--- src/rtl/uart_transmitter.sv ---
// UART transmit path: ready/valid word in, framed serial bits out on tx_o.
// Frame = start, WORD_LEN data bits, optional parity, 1 or 2 stop bits; idles high.
module uart_transmitter #(
    parameter int CLK_FREQ  = 50_000_000,
    parameter int BAUD_RATE = 9600,
    parameter int WORD_LEN  = 8,
    parameter int PARITY    = 0,
    parameter int STOP_BITS = 1,
    parameter int MSB_FIRST = 1
) (
    input  logic                clk,
    input  logic                reset,
    input  logic [WORD_LEN-1:0] tx_data_in,
    input  logic                tx_valid,
    output logic                tx_ready,
    output logic                tx_o,
    output logic                tx_busy,
    output logic                tx_done
);

    localparam int BAUD_DIV = CLK_FREQ / BAUD_RATE;
    localparam int CNT_W    = (BAUD_DIV > 1) ? $clog2(BAUD_DIV) : 1;
    localparam int BIT_W    = $clog2(WORD_LEN);

    typedef enum logic [2:0] {
        S_IDLE,
        S_START,
        S_DATA,
        S_PARITY,
        S_STOP
    } state_t;

    state_t              state, state_next;
    logic [CNT_W-1:0]    baud_cnt, baud_next;
    logic [BIT_W-1:0]    bit_cnt, bit_next;
    logic [WORD_LEN-1:0] shift_reg, shift_next;
    logic                parity_bit, parity_next;
    logic                done_next;
    logic                tx_next;
    logic                baud_tick;

    assign baud_tick = (baud_cnt == CNT_W'(BAUD_DIV - 1));
    assign tx_ready  = (state == S_IDLE);

    // NOTE: every output of this block gets a default first so no path can
    // leave a signal unassigned and infer a latch.
    always_comb begin
        state_next  = state;
        baud_next   = baud_tick ? '0 : baud_cnt + 1'b1;
        bit_next    = bit_cnt;
        shift_next  = shift_reg;
        parity_next = parity_bit;
        done_next   = 1'b0;

        case (state)
            S_IDLE: begin
                baud_next = '0;
                if (tx_valid) begin
                    shift_next  = tx_data_in;
                    parity_next = (^tx_data_in) ^ (PARITY == 1);
                    bit_next    = '0;
                    state_next  = S_START;
                end
            end
            S_START: begin
                if (baud_tick) begin
                    bit_next   = '0;
                    state_next = S_DATA;
                end
            end
            S_DATA: begin
                if (baud_tick) begin
                    shift_next = (MSB_FIRST != 0) ? {shift_reg[WORD_LEN-2:0], 1'b0}
                                                  : {1'b0, shift_reg[WORD_LEN-1:1]};
                    if (bit_cnt == BIT_W'(WORD_LEN - 1)) begin
                        bit_next   = '0;
                        state_next = (PARITY != 0) ? S_PARITY : S_STOP;
                    end else begin
                        bit_next = bit_cnt + 1'b1;
                    end
                end
            end
            S_PARITY: begin
                if (baud_tick) begin
                    bit_next   = '0;
                    state_next = S_STOP;
                end
            end
            S_STOP: begin
                if (baud_tick) begin
                    if (bit_cnt == BIT_W'(STOP_BITS - 1)) begin
                        bit_next   = '0;
                        done_next  = 1'b1;
                        state_next = S_IDLE;
                    end else begin
                        bit_next = bit_cnt + 1'b1;
                    end
                end
            end
            default: state_next = S_IDLE;
        endcase
    end

    // The line level is decoded from the next state so tx_o stays in step
    // with the state register while still coming straight off a flop.
    always_comb begin
        tx_next = 1'b1;
        case (state_next)
            S_START:  tx_next = 1'b0;
            S_DATA:   tx_next = (MSB_FIRST != 0) ? shift_next[WORD_LEN-1] : shift_next[0];
            S_PARITY: tx_next = parity_next;
            default:  tx_next = 1'b1;
        endcase
    end

    // NOTE: sequential state uses non-blocking assignments so every flop
    // samples the pre-edge values regardless of statement order.
    always_ff @(posedge clk) begin
        if (reset) begin
            state      <= S_IDLE;
            baud_cnt   <= '0;
            bit_cnt    <= '0;
            shift_reg  <= '0;
            parity_bit <= 1'b0;
            tx_o       <= 1'b1;
            tx_busy    <= 1'b0;
            tx_done    <= 1'b0;
        end else begin
            state      <= state_next;
            baud_cnt   <= baud_next;
            bit_cnt    <= bit_next;
            shift_reg  <= shift_next;
            parity_bit <= parity_next;
            tx_o       <= tx_next;
            tx_busy    <= (state_next != S_IDLE);
            tx_done    <= done_next;
        end
    end

endmodule

--- config.mk ---
export PLATFORM = asap7
export DESIGN_NAME = uart_transmitter
export DESIGN_NICKNAME = d
export VERILOG_FILES = /design/src/rtl/uart_transmitter.sv
export SDC_FILE = /design/constraint.sdc
export NUM_CORES = 1
export LEC_CHECK = 0
export BUFFER_PORTS_ARGS = -buffer_cell BUFx4_ASAP7_75t_R
export CORE_AREA = 1.5 1.5 8.3 8.5
export CORNER = WC
export DETAILED_ROUTE_END_ITERATION = 8
export DIE_AREA = 0 0 9.8 10
export PLACE_DENSITY = 0.83
export SLEW_MARGIN = 20
export SYNTH_ARGS = -nofsm -noshare
export SYNTH_HDL_FRONTEND = slang
export SYNTH_SLANG_ARGS = --single-unit
--- constraint.sdc ---
# times in ps, capacitances in fF
create_clock -name clk -period 490 [get_ports clk]
set_clock_uncertainty 20 [all_clocks]
set_input_delay 49 -clock clk [delete_from_list [all_inputs] [get_ports clk]]
set_output_delay 49 -clock clk [all_outputs]
set_load 10 [all_outputs]
## Word level (Yosys, flattened, before mapping)

Cells that the tools add are included.

- Register bits: 31
- Bits in latches: 0
- Bits in writable memories: 0
- Bits in read-only memories: 0
- Input bits: 11
- Output and inout port bits: 4
- Memories kept: 0

- Add/subtract/negate cells: 2
- Multiply operators: 0
- Div/mod/pow operators: 0
- $lt $le $gt $ge: 0
- Equal/unequal tests: 13
- Shift-type cells: 0
- Muxes and demuxes: 22
- Bitwise operators: 2
- Reductions and logical operators: 11

Operators by type and width:

| operator | number |
|---|---|
| 3-bit 2-to-1 mux | 13 |
| 8-bit 2-to-1 mux | 2 |
| 8-bit case mux with 2 select lines | 1 |
| 3-bit case mux with 5 select lines | 1 |
| 13-bit by 1-bit adder with 13-bit output (second input constant) | 1 |
| 13-bit == test (second input constant) | 1 |
| 3-bit by 2-bit == test with 1-bit output (second input constant) | 4 |
| 3-bit case mux with 4 select lines | 1 |
| 8-bit parity | 1 |
| 3-bit by 1-bit == test with 1-bit output (second input constant) | 2 |
| 3-bit == test (second input constant) | 2 |
| 3-bit zero test | 2 |
| 2-bit != test (second input constant) | 3 |
| 3-bit OR reduction | 2 |
| 5-bit AND reduction | 1 |
| 4-bit nonzero test | 1 |
| 3-bit by 1-bit adder with 3-bit output (second input constant) | 1 |
| 1-bit 2-to-1 mux | 3 |
| 1-bit case mux with 3 select lines | 1 |
| 3-bit AND reduction | 1 |
| 3-bit nonzero test | 1 |
| 2-bit by 1-bit != test with 1-bit output (second input constant) | 1 |
| 1-bit inverter | 2 |
| 2-bit nonzero test | 1 |
| 2-bit OR reduction | 1 |

## Longest topological paths before layout

- Depth after elaboration: 6
- Gate-level depth with buffers: 7

## Worst setup path after synthesis

Ideal clock, no wire load.

- Path type: register -> register
- Start point: register baud_cnt[0]
- End point: register tx_o
- Data arrival time: 505.8 ps
- Required time: 461.8 ps
- Slack: -44.0 ps
- Stages on the path, launching flop included: 8
- Path buffers: 1
- Period minus slack after synthesis: 534.0 ps
- Cell sequence: DFFHQNx1 OR3x1 OR5x1 OR5x1 BUFx6f AND3x1 OR5x1 AND3x2

- Cells in the longest elaborated chain, start to end: 5
- Elaborated cells on any way between the ends: 12

RTL lines:

| item | RTL line | text |
|---|---|---|
| start, declared | 34 | `logic [CNT_W-1:0] baud_cnt, baud_next;` |
| start signal, assigned | 130 | `baud_cnt <= baud_next;` |
| 13-bit == test (*) | 42 | `assign baud_tick = (baud_cnt == CNT_W'(BAUD_DIV - 1));` |
| 3-bit 2-to-1 mux, on equally long branches | - |  |
| 3-bit case mux with 5 select lines | 55 | `case (state)` |
| 3-bit by 2-bit == test with 1-bit output or 3-bit by 1-bit == test with 1-bit output (tied branches) | 108 | `case (state_next)` |
| 1-bit case mux with 3 select lines (*) | 108 |  |
| end signal, assigned | 134 | `tx_o <= tx_next;` |
| end, declared | 16 | `output logic tx_o,` |

Mark *: on every way between the ends. The rest lies on a longest branch, timed or not. The select of a mux whose other input is x is not followed.
A chain may end at the register's enable or synchronous reset.

## Worst setup path in the final report

- Start point: register baud_cnt[2]
- End point: register tx_o

Same word-level chain as after synthesis.

==> out/qor.yml <==
run_status:
  outcome: "finished clean"
setup_path:
  worstPathRequired_ps: 540
  crit_top_cell: "OR5x1"
  worstPathCellList: "OR3x1 > OR5x1 > OR5x2 > AND3x1 > OR5x1 > AND3x2"
  slowest_delay_ps: 112
  path_class: "flip-flop to flip-flop"
  crit_path_end_kind: "flip-flop"
  critPathMaxFanout: 6
  cpMaxStageDelayCell: "OR5x2"
  path_buf_inv: 0
  worstPathArrival_ps: 532
  critPathTopFamily: "simple AND/OR/NAND/NOR gates"
  cp-start-kind: "flip-flop"
  r2r-start: "baud_cnt[2]"
  startpoint: "baud_cnt[2]"
floorplan:
  initial_utilization_pct: 51.9
  die_area_sq_um: 98.0
  io_pins: 15
  core_sq_um: 45.6
  fp-row-count: 25
  fp.dieW_um: 9.80
  die_y_um: 10
hold_path:
  hold_class: "input port to flip-flop"
  hp-start: "reset"
place:
  portBuffers: 14
  dp.cells: 258
  gp_congestion: 0.509
  hpwl_um: 304
power:
  power.density_mw_per_mm2: 3880
  power_w: 0.000109
  p_leak_nw: 345
  ir_drop_v: 0.000890
route:
  dr_wl_m3_um: 185
  drc: 0
  drt_first_pass_iters: 3
  drt-m2-wl_um: 158
  wl_per_cell_um: 1.45
  drt-total-wl_um: 384
  antenna_left: 0
  route.m4.wl_um: 20
  vias_per_cell: 6.05
  drt_iter0_drc: 26
  vias: 1603
yosys:
  yosysSeqAreaShare_pct: 38.2
  synth_nets: 192
  synthTopCellsByArea: "DFFHQNx1, XNOR2x2, NOR2x1"
  ys_ff_latch: 31
  synth_commonest_cells: "DFFHQNx1, NOR2x1, NAND2x1"
  yosys_warnings: 1
  syn_area_sq_um: 23.6
  synthCells: 181
  yosysUniqueCellTypes: 30
  syn_avg_cell_area_sq_um: 0.131
  yosysMostFrequentCell: "DFFHQNx1"
  yosysTopAreaCell: "DFFHQNx1"
  synth_top_area_share_pct: 38.2
  synthArstFlopShare_pct: 0
  synthFlopType: "DFFHQNx1"
timing:
  period_needed_ps: 482
  max_clock_freq_ghz: 2.07
  slew_headroom_pct: 58.6
  setup_violations: 0
  min_period_over_period_pct: 98.4
  hold_violations: 0
  rsz0062_at_grt: "true"
  worst_pin_slew_ps: 132
  whs_ps: 5.89
  drv_slew: 0
layout:
  syn_to_final_growth_pct: 18.3
  layout-drive-gt1-share_pct: 38.6
  largest_reg_flops: 13
  final_cell_count_no_fill: 265
  fillCellCount: 243
  diodes: 0
  num-nets-final: 227
clock_network:
  cts_tree: "done"
  path_clk_slew_ps: 41
  clock_latency_ps: 73
  clockBufferDepth: 2
  cts_root_buf: "BUFx2"
  cts_buffers: 5
  cts_sinks: 31
  htreeDepth: 2
grt:
  grt_pass1_vias: 1554
  grt_usage_pct: 5.13
  overflow: 0
  grt_pass1_wl_um: 650
  grt_max_degree: 14
job:
  maxCapViolCount: 0
==> tightest hold or removal path: stages <==
cell and delay (ps):
BUFx2 19, BUFx4 37, NOR2x1 18
==> final timing paths <==
path | end | slack (ps) | depth (start not counted)
max | tx_o | 8 | 6
min reg2reg | bit_cnt[1] | 77 | 1
max reg2reg | tx_o | 8 | 6
min | shift_reg[1] | 6 | 3
==> power breakdown <==
group          switching, W  total [W]  leakage (nW)  internal, W
Sequential       0.00000117  0.0000621          81.2    0.0000609
Combinational    0.00000920  0.0000194           258   0.00000990
Clock             0.0000175  0.0000272          5.66   0.00000970
==> cell families after synthesis <==
family / after synthesis / share of synthesized area, %
simple gates: 85 / 33.3
compound gates: 34 / 16.4
xor+xnor: 11 / 7.46
buf+inv: 20 / 4.62
flops: 31 / 38.2
==> routing by layer <==
metal / vias to the layer above / share of wire [%] / GRT usage, %
M1: 688 / - / -
M2: 837 / 41 / 10.7
M3: 59 / 48 / 9.96
M4: 19 / 5.2 / 1.84
M5: 0 / 4.9 / 2.55
M6: 0 / 0 / 0
M7: - / 0 / 0
==> what timing repair did <==
| action | in CTS | in global routing |
|---|---|---|
| setup buffers | 0 | 0 |
| endpoints found under the hold margin | 1 | 0 |
| hold buffers | 1 | 0 |
| endpoints found under the setup margin | 0 | 6 |
| gates resized for setup | 0 | 3 |
==> cells in the final DEF (no fill, tap or decap), types with 3 or more instances in the layout <==
master / n
BUFx4: 14
BUFx2: 24
OR3x1: 6
OAI21x1: 3
DFFHQNx1: 31
OR2x2: 3
AND2x2: 11
AO21x1: 8
NAND2x1: 17
AND5x1: 3
AND3x1: 14
OR5x1: 3
AOI21x1: 3
OA21x2: 13
XNOR2x2: 10
NOR2x1: 18
OR4x1: 5
INVx1: 15
==> stage by stage <==
stage | util (%) | setup TNS, ps | cell area (sq um) | setup WS, ps
floorplan | - | -18.5 | 23.6 | -18.5
global placement | 60.2 | 0 | 27.4 | 16.4
global route | 61.4 | -17.3 | 28.0 | -5.00
detailed placement | 60.2 | 0 | 27.4 | 10.8
finish | 61.4 | 0 | 28.0 | 7.96
CTS | 61.3 | 0 | 27.9 | 5.75
==> cell type report <==
| class | instances | area (sq um) | share of cell area (%) |
|---|---|---|---|
| multi-input combinational | 130 | 13.5 | 48.4 |
| sequential | 31 | 9.04 | 32.3 |
| timing repair buffer | 33 | 2.86 | 10.2 |
| tap | 50 | 1.46 | 5.21 |
| inverter | 15 | 0.656 | 2.34 |
| clock buffer | 6 | 0.437 | 1.56 |
No activity file was read; power rests on OpenSTA's default activity.
